--- src/rtl/cdc_event_rx_pkg.sv ---
// Shared types and the round-robin search used by the cdc_event_rx block.
package cdc_event_pkg;

   typedef enum logic {EVT_TOGGLE, EVT_HANDSHAKE} evt_mode_t;
   typedef enum logic {IDLE, VALID} out_state_t;

   localparam int MAX_CH = 32;

   // First set bit of req at or after start, wrapping within n channels; 0 if none.
   function automatic int unsigned rr_first(input logic [MAX_CH-1:0] req,
                                            input int unsigned start,
                                            input int unsigned n);
      int unsigned idx;
      logic        found;
      rr_first = 0;
      found    = 1'b0;
      for (int unsigned k = 0; k < MAX_CH; k++) begin
         idx = start + k;
         if (idx >= n) idx = idx - n;
         if ((k < n) && !found && req[idx[4:0]]) begin
            rr_first = idx;
            found    = 1'b1;
         end
      end
   endfunction

endpackage

--- src/rtl/cdc_event_rx_if.sv ---
// Drain port of cdc_event_rx: valid/ready with the presented channel id.
interface cdc_event_rx_if #(parameter int N = 4);
   localparam int IDW = (N > 1) ? $clog2(N) : 1;

   logic           out_valid;
   logic           out_ready;
   logic [IDW-1:0] out_id;

   modport master (output out_valid, output out_id, input out_ready);
   modport slave  (input out_valid, input out_id, output out_ready);
endinterface

--- src/rtl/cdc_event_rx_chan.sv ---
// One receive channel: synchroniser, edge detect, saturating event counter, sticky overflow flag.
module cdc_event_rx_chan
   import cdc_event_pkg::*;
#(
   parameter int        SYNC_STAGES = 2,
   parameter int        CW          = 4,
   parameter evt_mode_t MODE        = EVT_TOGGLE
) (
   input  logic          clk,
   input  logic          rst,
   input  logic          evt_i,
   input  logic          consume_i,
   input  logic          err_clr_i,
   output logic          ack_o,
   output logic          evt_o,
   output logic [CW-1:0] cnt_o,
   output logic          pending_o,
   output logic          error_o
);

   logic [SYNC_STAGES-1:0] sync_q;
   logic                   p_q;
   logic [CW-1:0]          cnt_q, cnt_d;
   logic                   err_q, err_d;
   logic                   s_last, evt, full;

   assign s_last = sync_q[SYNC_STAGES-1];
   assign evt    = (MODE == EVT_TOGGLE) ? (s_last ^ p_q) : (s_last & ~p_q);
   assign full   = &cnt_q;

   always_comb begin
      cnt_d = cnt_q;
      if (evt && !consume_i && !full)
         cnt_d = cnt_q + CW'(1);
      else if (!evt && consume_i)
         cnt_d = cnt_q - CW'(1);
   end

   // A dropped event sets the flag; a set in the same cycle overrides the clear.
   assign err_d = (evt & ~consume_i & full) | (err_q & ~err_clr_i);

   always_ff @(posedge clk or posedge rst) begin
      if (rst) begin
         sync_q <= '0;
         p_q    <= 1'b0;
         cnt_q  <= '0;
         err_q  <= 1'b0;
      end else begin
         sync_q <= {sync_q[SYNC_STAGES-2:0], evt_i};
         p_q    <= s_last;
         cnt_q  <= cnt_d;
         err_q  <= err_d;
      end
   end

   assign ack_o     = s_last;
   assign evt_o     = evt;
   assign cnt_o     = cnt_q;
   assign pending_o = |cnt_q;
   assign error_o   = err_q;

endmodule

--- src/rtl/cdc_event_rx.sv ---
// N-channel asynchronous event receiver with round-robin registered drain port.
module cdc_event_rx
   import cdc_event_pkg::*;
#(
   parameter int        N           = 4,
   parameter int        SYNC_STAGES = 2,
   parameter int        CW          = 4,
   parameter evt_mode_t MODE        = EVT_TOGGLE
) (
   input  logic          clk,
   input  logic          reset,
   input  logic [N-1:0]  evt_in,
   output logic [N-1:0]  evt_ack,
   output logic [N-1:0]  pending,
   output logic [N-1:0]  error,
   input  logic [N-1:0]  err_clr,
   cdc_event_rx_if.master out
);

   localparam int IDW = (N > 1) ? $clog2(N) : 1;

   out_state_t        state_q, state_d;
   logic [IDW-1:0]    id_q, id_d, rr_q, rr_d, next_id;
   logic [N-1:0]      consume, evt, pend_nxt;
   logic [CW-1:0]     cnt [N];
   logic [MAX_CH-1:0] req_now, req_nxt;
   logic              hs;

   assign hs = out.out_valid & out.out_ready;

   for (genvar i = 0; i < N; i++) begin : g_ch
      assign consume[i] = hs && (id_q == IDW'(i));
      // Pending after this cycle's update, including a simultaneous arrival.
      assign pend_nxt[i] = evt[i] | ((cnt[i] != '0) & ~(consume[i] & (cnt[i] == CW'(1))));

      cdc_event_rx_chan #(
         .SYNC_STAGES (SYNC_STAGES),
         .CW          (CW),
         .MODE        (MODE)
      ) u_chan (
         .clk       (clk),
         .rst       (reset),
         .evt_i     (evt_in[i]),
         .consume_i (consume[i]),
         .err_clr_i (err_clr[i]),
         .ack_o     (evt_ack[i]),
         .evt_o     (evt[i]),
         .cnt_o     (cnt[i]),
         .pending_o (pending[i]),
         .error_o   (error[i])
      );
   end

   assign req_now = MAX_CH'(pending);
   assign req_nxt = MAX_CH'(pend_nxt);
   assign next_id = (id_q == IDW'(N-1)) ? '0 : id_q + IDW'(1);

   always_ff @(posedge clk or posedge reset) begin
      if (reset) begin
         state_q <= IDLE;
         id_q    <= '0;
         rr_q    <= '0;
      end else begin
         state_q <= state_d;
         id_q    <= id_d;
         rr_q    <= rr_d;
      end
   end

   always_comb begin
      state_d = state_q;
      id_d    = id_q;
      rr_d    = rr_q;
      case (state_q)
         IDLE: begin
            if (|pending) begin
               id_d    = IDW'(rr_first(req_now, 32'(rr_q), N));
               state_d = VALID;
            end
         end
         VALID: begin
            if (out.out_ready) begin
               rr_d = next_id;
               if (|pend_nxt)
                  id_d = IDW'(rr_first(req_nxt, 32'(next_id), N));
               else
                  state_d = IDLE;
            end
         end
         default: state_d = IDLE;
      endcase
   end

   always_comb begin
      out.out_valid = (state_q == VALID);
      out.out_id    = id_q;
   end

endmodule
--- src/flat_wrapper.sv ---
// flat-port wrapper written by rule: the top's interface ports become plain ports
module cdc_event_rx_flat import cdc_event_pkg::*;
#(
   parameter int        N           = 4,
   parameter int        SYNC_STAGES = 2,
   parameter int        CW          = 4,
   parameter evt_mode_t MODE        = EVT_TOGGLE
)
  (clk, reset, evt_in, evt_ack, pending, error, err_clr, out_out_valid, out_out_id, out_out_ready);
  cdc_event_rx_if #(.N(N)) out_i ();
  input  logic clk;
  input  logic reset;
  input  logic [N-1:0] evt_in;
  output logic [N-1:0] evt_ack;
  output logic [N-1:0] pending;
  output logic [N-1:0] error;
  input  logic [N-1:0] err_clr;
  output wire logic [$bits(out_i.out_valid)-1:0] out_out_valid;
  output wire logic [$bits(out_i.out_id)-1:0] out_out_id;
  input wire logic [$bits(out_i.out_ready)-1:0] out_out_ready;
  assign out_out_valid = out_i.out_valid;
  assign out_out_id = out_i.out_id;
  assign out_i.out_ready = out_out_ready;
  cdc_event_rx #(.N(N), .SYNC_STAGES(SYNC_STAGES), .CW(CW), .MODE(MODE)) u_core (.clk(clk), .reset(reset), .evt_in(evt_in), .evt_ack(evt_ack), .pending(pending), .error(error), .err_clr(err_clr), .out(out_i));
endmodule
--- config.mk ---
export PLATFORM = asap7
export DESIGN_NAME = cdc_event_rx_flat
export DESIGN_NICKNAME = d
export VERILOG_FILES = /design/src/rtl/cdc_event_rx_pkg.sv /design/src/rtl/cdc_event_rx_if.sv /design/src/rtl/cdc_event_rx_chan.sv /design/src/rtl/cdc_event_rx.sv /design/src/flat_wrapper.sv
export SDC_FILE = /design/constraint.sdc
export NUM_CORES = 1
export LEC_CHECK = 0
export BUFFER_PORTS_ARGS = -buffer_cell BUFx2_ASAP7_75t_R
export CORE_ASPECT_RATIO = 1.75
export CORE_MARGIN = 3
export CORE_UTILIZATION = 50
export CORNER = TC
export DETAILED_ROUTE_END_ITERATION = 8
export PLACE_DENSITY = 0.67
export SETUP_SLACK_MARGIN = 10.0
export SKIP_CTS_REPAIR_TIMING = 1
export SYNTH_ARGS = -nofsm -noshare
export SYNTH_HDL_FRONTEND = slang
export SYNTH_SLANG_ARGS = --single-unit
--- constraint.sdc ---
# times in ps, capacitances in fF
create_clock -name clk -period 385 [get_ports clk]
set_input_delay 38.5 -clock clk [delete_from_list [all_inputs] [get_ports clk]]
set_output_delay 38.5 -clock clk [all_outputs]
set_load 10 [all_outputs]
# Word level (Yosys, flattened, before mapping)
# Index checks and enable logic that the tools add are counted.
[word_totals]
reg_bits = 37
inputBits = 11
out_inout_bits = 15
wordCells = 265
[classes]
add_sub_neg = 23
magnitude_cmp = 16
n_eq_ne = 10
n_mux = 90
n_bitwise = 46
n_reduce_logical = 61
[ops]
columns = ["cell", "n"]
rows = [
  ["32-bit by 3-bit greater-or-equal comparator with 1-bit output (second input constant)", 6],
  ["5-bit two-way mux", 28],
  ["5-bit by 6-bit less-than comparator with 1-bit output (second input constant)", 8],
  ["1-bit binary-select mux with 5-bit select", 8],
  ["1-bit two-way mux", 32],
  ["4-bit two-way mux", 8],
  ["2-bit two-way mux", 12],
  ["3-bit by 3-bit subtractor with 4-bit output (second input constant)", 6],
  ["1-bit logical AND", 22],
  ["1-bit bitwise AND", 21],
  ["4-bit OR reduction", 5],
  ["1-bit logical NOT", 18],
  ["4-bit by 1-bit adder with 4-bit output (second input constant)", 4],
  ["4-bit by 1-bit == test with 1-bit output (second input constant)", 4],
  ["4-bit AND reduction", 4],
  ["4-bit nonzero test", 4],
  ["16-bit OR reduction", 1],
  ["4-bit by 1-bit subtractor with 4-bit output (second input constant)", 4],
  ["1-bit inverter", 13],
  ["2-bit by 2-bit adder with 3-bit output (second input constant)", 4],
  ["1-bit bitwise OR", 8],
  ["2-bit nonzero test", 4],
  ["2-bit by 3-bit subtractor with 4-bit output (second input constant)", 2],
  ["2-bit by 1-bit adder with 3-bit output (second input constant)", 2],
  ["other kinds (12)", 18],
]

# Longest topological paths before layout
# Gate-level depths: netlist of run 1.
[depth]
word_depth = 34
mapped_depth = 9
ltp_nobuf = 8

# Cells and area by module
# A second synthesis of run 1 with hierarchy kept.
[unflattened]
hier_cells = 287
area_unflattened_um2 = 37.500
[by_module_without_submodules]
columns = ["module", "instances", "cells_per_inst", "area_each_um2", "seq_area_each_um2"]
rows = [
  ["cdc_event_rx_chan", 4, 44, 6.269, 3.033],
  ["cdc_event_rx", 1, 111, 12.422, 1.895],
]

# Least setup slack after synthesis of run 1
# No wires, ideal clock.
[synth_timing]
path_kind = "reg2reg"
from = "reg u_core.id_q[0] (netlist: u_core.out.out_id[0])"
to = "reg u_core.id_q[0] (netlist: u_core.out.out_id[0])"
setup_ps = 27.1
t_arrival_ps = 306.3
t_required_ps = 357.9
setup_slack_ps = 51.5
stages_incl_launch_ff = 8
path_buffers = 0
period_less_slack_ps = 333.5
cell_sequence = "DFFASRHQNx1 -> INVx2 -> AND4x1 -> OA21x2 -> AND4x1 -> OA31x2 -> AOI21x1 -> AOI22x1"
[synth_between]
elab_chain_len = 31
elab_cells_between_ends = 89
cone_classes = "8 x add/sub; 4 x order compare; 4 x eq/ne; 44 x mux; 16 x bitwise; 13 x reduce/logical"
[synth_rtl]
columns = ["item", "line_no", "rtl"]
rows = [
  ["start, declared", "cdc_event_rx.sv:23", "logic [IDW-1:0] id_q, id_d, rr_q, rr_d, next_id;"],
  ["start signal, assigned", "cdc_event_rx.sv:65", "id_q <= id_d;"],
  ["branches (longest 31 deep; another with 32-bit by 3-bit greater-or-equal comparator with 1-bit output)", "n/a", ""],
]
# Parallel ways; which one is timed is not known. The select of a mux whose other input is x is not followed.
# A chain may end at the register's enable or synchronous reset.

# Worst setup path in the final report of run 1
[layout_timing]
from = "reg u_core.id_q[1] (netlist: u_core.out.out_id[1])"
to = "reg u_core.id_q[0] (netlist: u_core.out.out_id[0])"
# Same word-level chain as after synthesis.

==> metrics.md, run 1 <==
| Metric | Value |
|---|---|
| Synthesis-to-finish area growth | 16.5% |
| Core region area | about 65 um2 |
| Share of layout cells above drive strength 1 | 0.371 |
| Final Hold Fails | 0 |
| Worst Skew | 5.49 ps |
| Initial core utilization | 0.520 |
| Die Height | 16.9 um |
| Yosys reg bits | 37 |
| CTS tree | built |
| Drt initial violations | 28 |
| Most crowded layer after global routing | M3 |
| Leading register cell type out of synthesis | DFFASRHQNx1 |
| Worst path arrival time | 368 ps |
| Total GRT Usage | 0.0349 |
| R2R cell count | 7 |
| Synth cell types | 39 |
| Internal cell power | between 0.2 and 0.3 mW |
| Synth area leaders | DFFASRHQNx1 (41%), XNOR2x2 (7.1%), AO21x1 (4.1%), BUFx2 (3.6%), NAND2x1 (3.6%) |
| GPL Wtd Cong | about 0.52 |
| Setup TNS | 0 ps |
| Status | completed |
| N_diodes | 0 |
| Final Max Tran Viols | 0 |
| Post-synthesis sequential area ratio | 0.412 |
| IO Port Bufs | 25 |
| Worst slew margin | 0.658 |
| Power Density | 12300 mW/mm2 |
| Flop pwr share | 0.397 |
| Root buffer cell | BUFx2 |
| Synth async-reset ratio | 1.00 |
| Final period util | 0.869 |
| Yosys warns | 1 |
| Netlist Area Pre-Place | 34.0 um2 |
| # DRC | 0 |
| Inst Count DP | 363 |
| Setup ws final | about 50 ps |
| Gate power share | 0.479 |
| FMAX | between 2000 and 3000 MHz |
| Pre-CTS setup slack | roughly 57 ps |
| Hold Path Depth | 3 |
| CTS H-tree lvls | 2 |
| Vias | 2206 |
| Cell Area, Placed | ~38 um2 |
| Finished Layout Cells | approximately 390 |
| Clk buf depth | 2 |
| Crit path launch type | flop |
| CP Class | reg2reg |
| Most frequent cell after synthesis | DFFASRHQNx1 |
| Io pins | 26 |
| WL/cell | between 1.5 and 2 um |
| Final min period | about 330 ps |
| VDD IR-drop max | between 2 and 2.5 mV |
| Syn_area_per_cell | 0.140 um2 |
| Drt total wl | 586 um |
| Worst min path class | in2reg |
| Req. time, crit path | roughly 420 ps |
| Number of max-cap violations | 0 |
| Area share of the largest cell type after synthesis | 0.412 |
| Clk sinks | 37 |
| Post-synth top cells | DFFASRHQNx1 (37), INVx1 (27), BUFx2 (17) |
| LEAKAGE | approximately 27 nW |
| P_sw | about 0.20 mW |
| Largest net degree at the start of global routing | 38 |
| Worst hold margin | 3.24 ps |
| Final #Nets | 318 |
| Worst-Skew Late Latency | around 53 ps |
| Crit. End Element | flop |
| Design Area, Final | approximately 40 um2 |
| Die width | 12.2 um |
| Crit path max fanout | 7 |
| Total CTS buffers | 5 |
| Via density | approximately 5.7 |
| Row count | 39 |
| Overall power | ~0.49 mW |
| Post-DRT Antenna Nets | 0 |
| CTS clk-pin slew, worst paths | 35 ps |
| Hpwl dp | approximately 460 um |
| R2R Setup Slk | slightly above 50 ps |
| Final Util | 0.606 |
| Drt first pass iters | 3 |
| GR Util M4 | 0.0152 |
| Clock power frac | 0.124 |
| Worst slew pin tran | approximately 110 ps |
| Global Route M2 Usage | 0.0652 |
| Sw frac | 0.418 |
| Synth area leader | DFFASRHQNx1 |
| Congestion Overflow GR | 0 |
| Final count of negative-setup-slack endpoints | 0 |
| Vias in the first global route | between 2000 and 2500 |
| First-pass GRT wire length | about 940 um |
| Die area | between 200 and 250 um2 |
| Post-Syn Instances | around 240 |
| GR M3 Demand/Resource | 0.0734 |
| RSZ-0062 raised after global routing | false |
-- path summary, 6_finish.rpt --
path | from | endpoint
setup / recovery | u_core.out.out_id[1] | u_core.out.out_id[0]
min in group asynchronous | reset | u_core.g_ch[2].u_chan.cnt_o[1]
hold reg to reg | u_core.g_ch[1].u_chan.sync_q[0] | u_core.g_ch[1].u_chan.sync_q[1]
setup reg to reg | u_core.out.out_id[1] | u_core.out.out_id[0]
hold / removal | err_clr[0] | u_core.g_ch[0].u_chan.error_o
max in group asynchronous | reset | u_core.g_ch[0].u_chan.cnt_o[0]
-- metal layers --
layer / vias up / wire, um / part of all wire
M1: 891 / - / -
M3: 69 / 310 / 0.53
M6: 0 / 0 / 0
M7: - / 0 / 0
M2: 1225 / 205 / 0.35
M5: 0 / 28 / 0.048
M4: 21 / 42 / 0.072
-- layout make-up --
| class | count | area, um2 |
|---|---|---|
| fill | 382 | 25.7 |
| multi-input combinational | 148 | 16.1 |
| sequential | 37 | 14.0 |
| timing repair buffer | 45 | 3.35 |
| tap | 78 | 2.27 |
| inverter | 33 | 1.65 |
| tie | 37 | 1.62 |
| clock buffer | 6 | 0.539 |
| clock inverter | 1 | 0.0875 |
-- sequential cells by signal, indices dropped and copies added, names as in the netlist --
| register | flops |
|---|---|
| u_core.out.out_valid | 1 |
| u_core.out.out_id | 2 |
| u_core.rr_q | 2 |
| u_core.g_ch.u_chan.cnt_o | 16 |
| u_core.g_ch.u_chan.sync_q | 8 |
| u_core.g_ch.u_chan.error_o | 4 |
| u_core.g_ch.u_chan.p_q | 4 |
-- worst max-delay path: stages, from the launching register on --
cell         delay (ps)
DFFASRHQNx1          96
INVx4                25
AND4x1               46
OA211x2              37
AND4x1               38
OA31x2               40
AOI21x1              15
AOI22x1              15
-- cells by family after synthesis --
group           synth area share
simple gates               0.211
xor+xnor                  0.0754
buf+inv                    0.113
compound gates             0.187
other cells              0.00129
flops                      0.412
-- power by group through the flow --
stage	Clock (mW)	Combinational [mW]	Sequential, mW
finish	0.0607	0.235	0.194
global route	0.0653	0.245	0.198
CTS	0.0622	0.233	0.194
detailed placement	0	0.232	0.198
global placement	0	0.232	0.198
floorplan	0	0.250	0.172
-- layout by cell type, fill, tap and decap left out --
master,instances
AO32x1,1
NAND3x1,1
BUFx3,5
AO221x1,1
OA21x2,9
AO31x2,1
BUFx2,45
AND3x1,11
OR3x1,8
XOR2x2,1
AOI211x1,1
AND2x2,12
INVx4,3
AO22x1,1
AND3x2,1
OR4x1,8
BUFx8,1
INVx1,27
TIEHIx1,37
XNOR2x2,15
INVx5,1
DFFASRHQNx1,37
INVx3,1
OAI21x1,6
OAI22x1,3
AOI22x1,2
AND4x1,8
NAND2x1,14
AND2x4,2
OA22x2,2
OA211x2,7
INVx2,2
AO22x2,1
AO21x1,16
OA31x2,1
OR2x2,4
AOI21x1,3
NOR2x1,8
No activity file was read; power rests on OpenSTA's default activity.
==> run 2: changes to the inputs <==
--- a/config.mk
+++ b/config.mk
@@ -11,7 +11,7 @@
 export CORE_UTILIZATION = 50
 export CORNER = TC
 export DETAILED_ROUTE_END_ITERATION = 8
-export PLACE_DENSITY = 0.67
+export PLACE_DENSITY = 0.7
 export SETUP_SLACK_MARGIN = 10.0
 export SKIP_CTS_REPAIR_TIMING = 1
 export SYNTH_ARGS = -nofsm -noshare
==> constraint.sdc (replaced) <==
# times in ps, capacitances in fF
create_clock -name clk -period 280 [get_ports clk]
set_input_delay 28 -clock clk [delete_from_list [all_inputs] [get_ports clk]]
set_output_delay 28 -clock clk [all_outputs]
set_load 10 [all_outputs]
==> run 2 against run 1 <==
Compared with the run above: final cell count is 17% higher; critical path depth unchanged; combinational power up 93%; maximum frequency rose by 16%; die area did not move; via count is 14% higher; the run now ends with negative setup slack unresolved; clock power grew 34%; setup slack got worse by 60 ps; wire length is 11% higher; power is 58% higher; cell area is 16% higher; register-to-register slack worse by 60 ps.
==> metrics.md, run 2 (synthesis gave the netlist of run 1 again) <==
| Metric | Value |
|---|---|
| Status | finished, violations left (was completed) |
| Failing checks | negative setup slack |
| Core region area | 65.4 um2 (unchanged) |
| Die width | 12.2 um (unchanged) |
| Post-DRT Antenna Nets | 0 (unchanged) |
| Number of max-cap violations | 0 (unchanged) |
| Crit path launch type | flop (unchanged) |
| Worst slew pin tran | 111 ps (was 110 ps) |
| Clk sinks | 37 (unchanged) |
| Worst Skew | 5.18 ps (was 5.49 ps) |
| Largest net degree at the start of global routing | 38 (unchanged) |
| RR Endpoint | u_core.out.out_id[0] (unchanged) |
| CTS H-tree lvls | 2 (unchanged) |
| Crit path max-delay family | compound AO/OA/AOI/OAI gates (unchanged) |
| Worst slew margin | 0.652 (was 0.658) |
| Share of layout cells above drive strength 1 | 0.503 (was 0.371) |
| CP Class | reg2reg (unchanged) |
| Vias | 2506 (was 2206) |
| CTS clk-pin slew, worst paths | 38 ps (was 35 ps) |
| Row count | 39 (unchanged) |
| Setup ws final | -9.04 ps (was 50.5 ps) |
| Die Height | 16.9 um (unchanged) |
| Overall power | 0.772 mW (was 0.489 mW) |
| Worst hold margin | 5.28 ps (was 3.24 ps) |
| # DRC | 0 (unchanged) |
| Most frequent cells in the layout | BUFx3 (61), BUFx2 (49), DFFASRHQNx1 (37), TIEHIx1 (37), INVx1 (23) (was BUFx2 (45), DFFASRHQNx1 (37), TIEHIx1 (37)) |
| Clk buf depth | 2 (unchanged) |
| Req. time, crit path | 317 ps (was 419 ps) |
| GPL Wtd Cong | 0.515 (was 0.517) |
| WL/cell | 1.45 um (was 1.52 um) |
| Drt total wl | 652 um (was 586 um) |
| Crit path max fanout | 4 (was 7) |
| Crit path to | u_core.out.out_id[0] (unchanged) |
| CP bufs+invs | 1 (unchanged) |
| Total GRT Usage | 0.0378 (was 0.0349) |
| Final min period | 289 ps (was 335 ps) |
| Crit. End Element | flop (unchanged) |
| Total CTS buffers | 5 (unchanged) |
| Root buffer cell | BUFx2 (unchanged) |
| FF-to-FF Start | u_core.out.out_id[1] (unchanged) |
| Hpwl dp | 502 um (was 460 um) |
| LEAKAGE | 37.9 nW (was 27.3 nW) |
| VDD IR-drop max | 4.53 mV (was 2.34 mV) |
| Final count of negative-setup-slack endpoints | 8 (was 0) |
| Pre-CTS setup slack | -7.47 ps (was 56.8 ps) |
| Power Density | 16800 mW/mm2 (was 12300 mW/mm2) |
| Worst min path class | in2async (was in2reg) |
| FMAX | 3460 MHz (was 2990 MHz) |
| Worst path arrival time | 326 ps (was 368 ps) |
| Instance count on the critical path | 7 (unchanged) |
| IO Port Bufs | 25 (unchanged) |
| CTS tree | built (unchanged) |
| CP peak stage delay | 85 ps (was 96 ps) |
| Congestion Overflow GR | 0 (unchanged) |
| Final Hold Fails | 0 (unchanged) |
| Launch point of the worst path | u_core.out.out_id[1] (unchanged) |
| Synthesis-to-finish area growth | 35.0% (was 16.5%) |
| Drt first pass iters | 3 (unchanged) |
| Via density | 5.57 (was 5.73) |
| Final period util | 1.03 (was 0.869) |
| Commonest non-fill, non-tap cell in the layout | BUFx3 (was BUFx2) |
| Initial core utilization | 0.520 (unchanged) |
| Worst-Skew Late Latency | 55 ps (was 53 ps) |
| Most frequent CP cell | AND4x1 (unchanged) |
| RSZ-0062 raised after global routing | true (was false) |
| R2R Setup Slk | -9 ps (was 50 ps) |
| Io pins | 26 (unchanged) |
| N_diodes | 0 (unchanged) |
| CP Cell Sequence | INVx5, AND4x1, OA211x2, AND4x1, OA31x2, AOI21x1, AOI22x1 (was INVx4, AND4x1, OA211x2, AND4x1, OA31x2, AOI21x1, AOI22x1) |
| Vias in the first global route | 2267 (was 2030) |
| Drt initial violations | 70 (was 28) |
| R2R cell count | 7 (unchanged) |
| Final #Nets | 382 (was 318) |
| Final Max Tran Viols | 0 (unchanged) |
| Die area | 207 um2 (unchanged) |
| Slowest stage cell, crit path | DFFASRHQNx1 (unchanged) |
| Largest register FFs | 16 (unchanged) |
| First-pass GRT wire length | 1020 um (was 942 um) |
## run 2: final cells by class
| cell class | instances | area, um2 |
|---|---|---|
| Clock inverter | 3 | 0.262 |
| Tap cell | 78 | 2.27 |
| Multi-Input combinational cell | 148 | 16.5 |
| Timing Repair Buffer | 109 | 9.10 |
| Inverter | 33 | 1.81 |
| Clock buffer | 5 | 0.365 |
| Sequential cell | 37 | 14.0 |
| Fill cell | 361 | 19.4 |
| Tie cell | 37 | 1.62 |
## run 2: worst min path at each step
stage / end / startpoint / cells after the start / slack [ps]
floorplan: u_core.g_ch[0].u_chan.sync_q[0] / evt_in[0] / 0 / 18
global placement: u_core.g_ch[1].u_chan.sync_q[0] / evt_in[1] / 1 / 33
detailed placement: u_core.g_ch[1].u_chan.sync_q[0] / evt_in[1] / 1 / 34
CTS: u_core.g_ch[2].u_chan.sync_q[0] / evt_in[2] / 1 / -37
global route: u_core.g_ch[0].u_chan.error_o / err_clr[0] / 4 / 3
finish: u_core.g_ch[3].u_chan.error_o / reset / 3 / 5
## run 2: worst register-to-register path, stage delays in order, from the launching register on
cell,delay (ps)
DFFASRHQNx1,85
INVx5,16
AND4x1,36
OA211x2,33
AND4x1,36
OA31x2,37
AOI21x1,13
AOI22x1,14
## run 2: report_power, final
part / leakage, nW / total, mW / internal, mW / switching [mW]
sequential: 6.70 / 0.237 / 0.203 / 0.0340
combinational: 30.6 / 0.454 / 0.232 / 0.221
clock: 0.648 / 0.0813 / 0.0237 / 0.0576
## run 2: metal layers
| metal | global-route usage | vias to the layer above | routed length (um) |
|---|---|---|---|
| M5 | 0.0161 | 0 | 20 |
| M2 | 0.0688 | 1376 | 219 |
| M4 | 0.0164 | 16 | 53 |
| M1 | - | 1019 | - |
| M6 | 0 | 0 | 0 |
| M7 | 0 | - | 0 |
| M3 | 0.0816 | 95 | 358 |
## run 2: stage by stage
stage          utilization  cell area (um2)  std cells  TNS (ps)
2_1_floorplan            -             35.9        279     -99.8
4_1_cts              0.648             42.4        411     -40.7
6_report             0.703             45.9        450     -37.5
5_1_grt              0.703             45.9        450     -94.6
3_5_place_dp         0.638             41.7        403     -12.7
3_3_place_gp         0.638             41.7        403     -6.20
==> run 3: changes to the inputs <==
--- a/config.mk
+++ b/config.mk
@@ -10,6 +10,7 @@
 export CORE_MARGIN = 3
 export CORE_UTILIZATION = 50
 export CORNER = TC
+export CTS_BUF_LIST = BUFx8_ASAP7_75t_R BUFx16f_ASAP7_75t_R
 export DETAILED_ROUTE_END_ITERATION = 8
 export PLACE_DENSITY = 0.7
 export SETUP_SLACK_MARGIN = 10.0
==> run 3 against run 2 <==
Compared with the run above: maximum frequency is 1.5% higher; combinational power is 4.8% lower; critical endpoint is now u_core.out.out_id[1]; final cell count is 3.8% lower; via count is 2.0% lower; clock power is 55% higher; setup slack better by 4.2 ps; cell area is 2.2% lower; largest cell class unchanged; the run still ends with negative setup slack unresolved; global-route usage hardly changed.
==> metrics.md, run 3 (synthesis gave the netlist of run 1 again) <==
| Metric | Value |
|---|---|
| Status | finished, violations left (unchanged) |
| Failing checks | negative setup slack (unchanged) |
| R2R cell count | 8 (was 7) |
| Crit path launch type | flop (unchanged) |
| Vias in the first global route | 2284 (was 2267) |
| Flop pwr share | 0.300 (was 0.307) |
| First-pass GRT wire length | 1030 um (was 1020 um) |
| Synthesis-to-finish area growth | 32.0% (was 35.0%) |
| Sw frac | 0.389 (was 0.405) |
| Die Height | 16.9 um (unchanged) |
| Crit path max fanout | 4 (unchanged) |
| Hold Path End | u_core.g_ch[2].u_chan.error_o |
| Pre-CTS setup slack | -7.47 ps (unchanged) |
| Final count of negative-setup-slack endpoints | 2 (was 8) |
| WL/cell | 1.47 um (was 1.45 um) |
| FMAX | 3510 MHz (was 3460 MHz) |
| Share of layout cells above drive strength 1 | 0.476 (was 0.503) |
| GR M3 Demand/Resource | 0.0829 (was 0.0816) |
| Most crowded layer after global routing | M3 (unchanged) |
| N_diodes | 0 (unchanged) |
| Final #Nets | 365 (was 382) |
| Final period util | 1.02 (was 1.03) |
| Crit. End Element | flop (unchanged) |
| Die area | 207 um2 (unchanged) |
| Drt initial violations | 63 (was 70) |
| Power Density | 17800 mW/mm2 (was 16800 mW/mm2) |
| Drt total wl | 638 um (was 652 um) |
| Worst path arrival time | 315 ps (was 326 ps) |
| Final min period | 285 ps (was 289 ps) |
| IO Port Bufs | 25 (unchanged) |
| Drt first pass iters | 3 (unchanged) |
| GR Util M4 | 0.0169 (was 0.0164) |
| Number of max-cap violations | 0 (unchanged) |
| Congestion Overflow GR | 0 (unchanged) |
| Total GRT Usage | 0.0380 (was 0.0378) |
| Largest register FFs | 16 (unchanged) |
| Req. time, crit path | 310 ps (was 317 ps) |
| CTS tree | built (unchanged) |
| R2R Setup Slk | -5 ps (was -9 ps) |
| Initial core utilization | 0.520 (unchanged) |
| Inst Count DP | 403 (unchanged) |
| Hpwl dp | 502 um (unchanged) |
| Io pins | 26 (unchanged) |
| Die width | 12.2 um (unchanged) |
| Multi-input logic area | 16.5 um2 (about the same) |
| Commonest non-fill, non-tap cell in the layout | BUFx3 (unchanged) |
| Most frequent cells in the layout | BUFx3 (52), BUFx2 (38), DFFASRHQNx1 (37), TIEHIx1 (37), INVx1 (23) (was BUFx3 (61), BUFx2 (49), DFFASRHQNx1 (37), TIEHIx1 (37), INVx1 (23)) |
| Core region area | 65.4 um2 (unchanged) |
| LEAKAGE | 36.4 nW (was 37.9 nW) |
| Vias | 2456 (was 2506) |
| Seq. cell area | 14.0 um2 (unchanged) |
| CTS H-tree lvls | 2 (unchanged) |
| Global Route M2 Usage | 0.0687 (was 0.0688) |
| P_sw | 0.311 mW (was 0.313 mW) |
| Gate power share | 0.542 (was 0.588) |
| Clk sinks | 37 (unchanged) |
| Final Hold Fails | 0 (unchanged) |
| Worst Skew | 2.40 ps (was 5.18 ps) |
| Internal cell power | 0.487 mW (was 0.459 mW) |
| Worst-Skew Late Latency | 48 ps (was 55 ps) |
| # DRC | 0 (unchanged) |
| Root buffer cell | BUFx8 (was BUFx2) |
| Worst min path class | in2reg (was in2async) |
| RR Endpoint | u_core.out.out_id[1] (was u_core.out.out_id[0]) |
| Setup TNS | -6.26 ps (was -37.5 ps) |
| CTS clk-pin slew, worst paths | 16 ps (was 38 ps) |
| Clk buf depth | 2 (unchanged) |
| Via density | 5.67 (was 5.57) |
| GPL Wtd Cong | 0.515 (unchanged) |
| Worst hold margin | 2.57 ps (was 5.28 ps) |
| Clock power frac | 0.158 (was 0.105) |
| Worst slew margin | 0.656 (was 0.652) |
| Row count | 39 (unchanged) |
| Fillers | 363 (was 361) |
| Post-DRT Antenna Nets | 0 (unchanged) |
| Hold Startpoint | err_clr[2] |
| Setup ws final | -4.85 ps (was -9.04 ps) |
| CP Class | reg2reg (unchanged) |
| VDD IR-drop max | 4.44 mV (was 4.53 mV) |
| Finished Layout Cells | 433 (was 450) |
| Worst slew pin tran | 110 ps (was 111 ps) |
| Hold Path Depth | 3 |
| Total CTS buffers | 5 (unchanged) |
| Final Max Tran Viols | 0 (unchanged) |
| RSZ-0062 raised after global routing | true (unchanged) |
| Largest net degree at the start of global routing | 38 (unchanged) |
| FF-to-FF Start | u_core.g_ch[1].u_chan.cnt_o[3] (was u_core.out.out_id[1]) |
## run 3: per-layer routing
metal / up-vias / wire length [um] / share of wire
M1: 985 / - / -
M2: 1376 / 218 / 0.34
M3: 75 / 347 / 0.54
M4: 20 / 49 / 0.077
M5: 0 / 23 / 0.036
M6: 0 / 0 / 0
M7: - / 0 / 0
## run 3: how the worst max path moves through the flow
stage / from / to / slack, ps / depth (start not counted)
6_report: u_core.g_ch[1].u_chan.cnt_o[3] / u_core.out.out_id[1] / -5 / 8
5_1_grt: u_core.g_ch[0].u_chan.sync_q[1] / u_core.out.out_id[0] / -12 / 7
4_1_cts: u_core.out.out_id[1] / u_core.out.out_id[1] / -4 / 8
3_5_place_dp: u_core.out.out_id[1] / u_core.out.out_id[1] / -7 / 8
3_3_place_gp: u_core.g_ch[1].u_chan.cnt_o[3] / u_core.out.out_id[1] / -6 / 8
2_1_floorplan: u_core.out.out_id[0] / u_core.out.out_id[0] / -38 / 7
## run 3: critical path, cell delays in order, from the launching register on
cell	delay [ps]
DFFASRHQNx1	61
AND3x2	36
AND2x4	26
INVx5	7
OR4x1	36
AND2x2	21
OA211x2	37
AO22x2	28
OAI21x1	13
## run 3: cell type report
class	count	share of cell area
clock buffer	5	0.0195
clock inverter	3	0.00584
inverter	33	0.0399
multi-input combinational	148	0.367
sequential	37	0.312
tap	78	0.0506
tie	37	0.0360
timing repair buffer	92	0.169
## run 3: power groups by stage
stage          registers (mW)  logic (mW)  clock network (mW)
2_1_floorplan           0.237       0.346                   0
3_3_place_gp            0.242       0.412                   0
3_5_place_dp            0.243       0.414                   0
4_1_cts                 0.239       0.415               0.129
5_1_grt                 0.242       0.451               0.133
6_report                0.239       0.432               0.126
## run 3: per-stage QoR
stage | total power, mW | utilization | cell area (um2)
3_5_place_dp | 0.657 | 0.638 | 41.7
5_1_grt | 0.827 | 0.687 | 44.9
2_1_floorplan | 0.583 | - | 35.9
4_1_cts | 0.783 | 0.656 | 42.9
6_report | 0.798 | 0.687 | 44.9
3_3_place_gp | 0.654 | 0.638 | 41.7
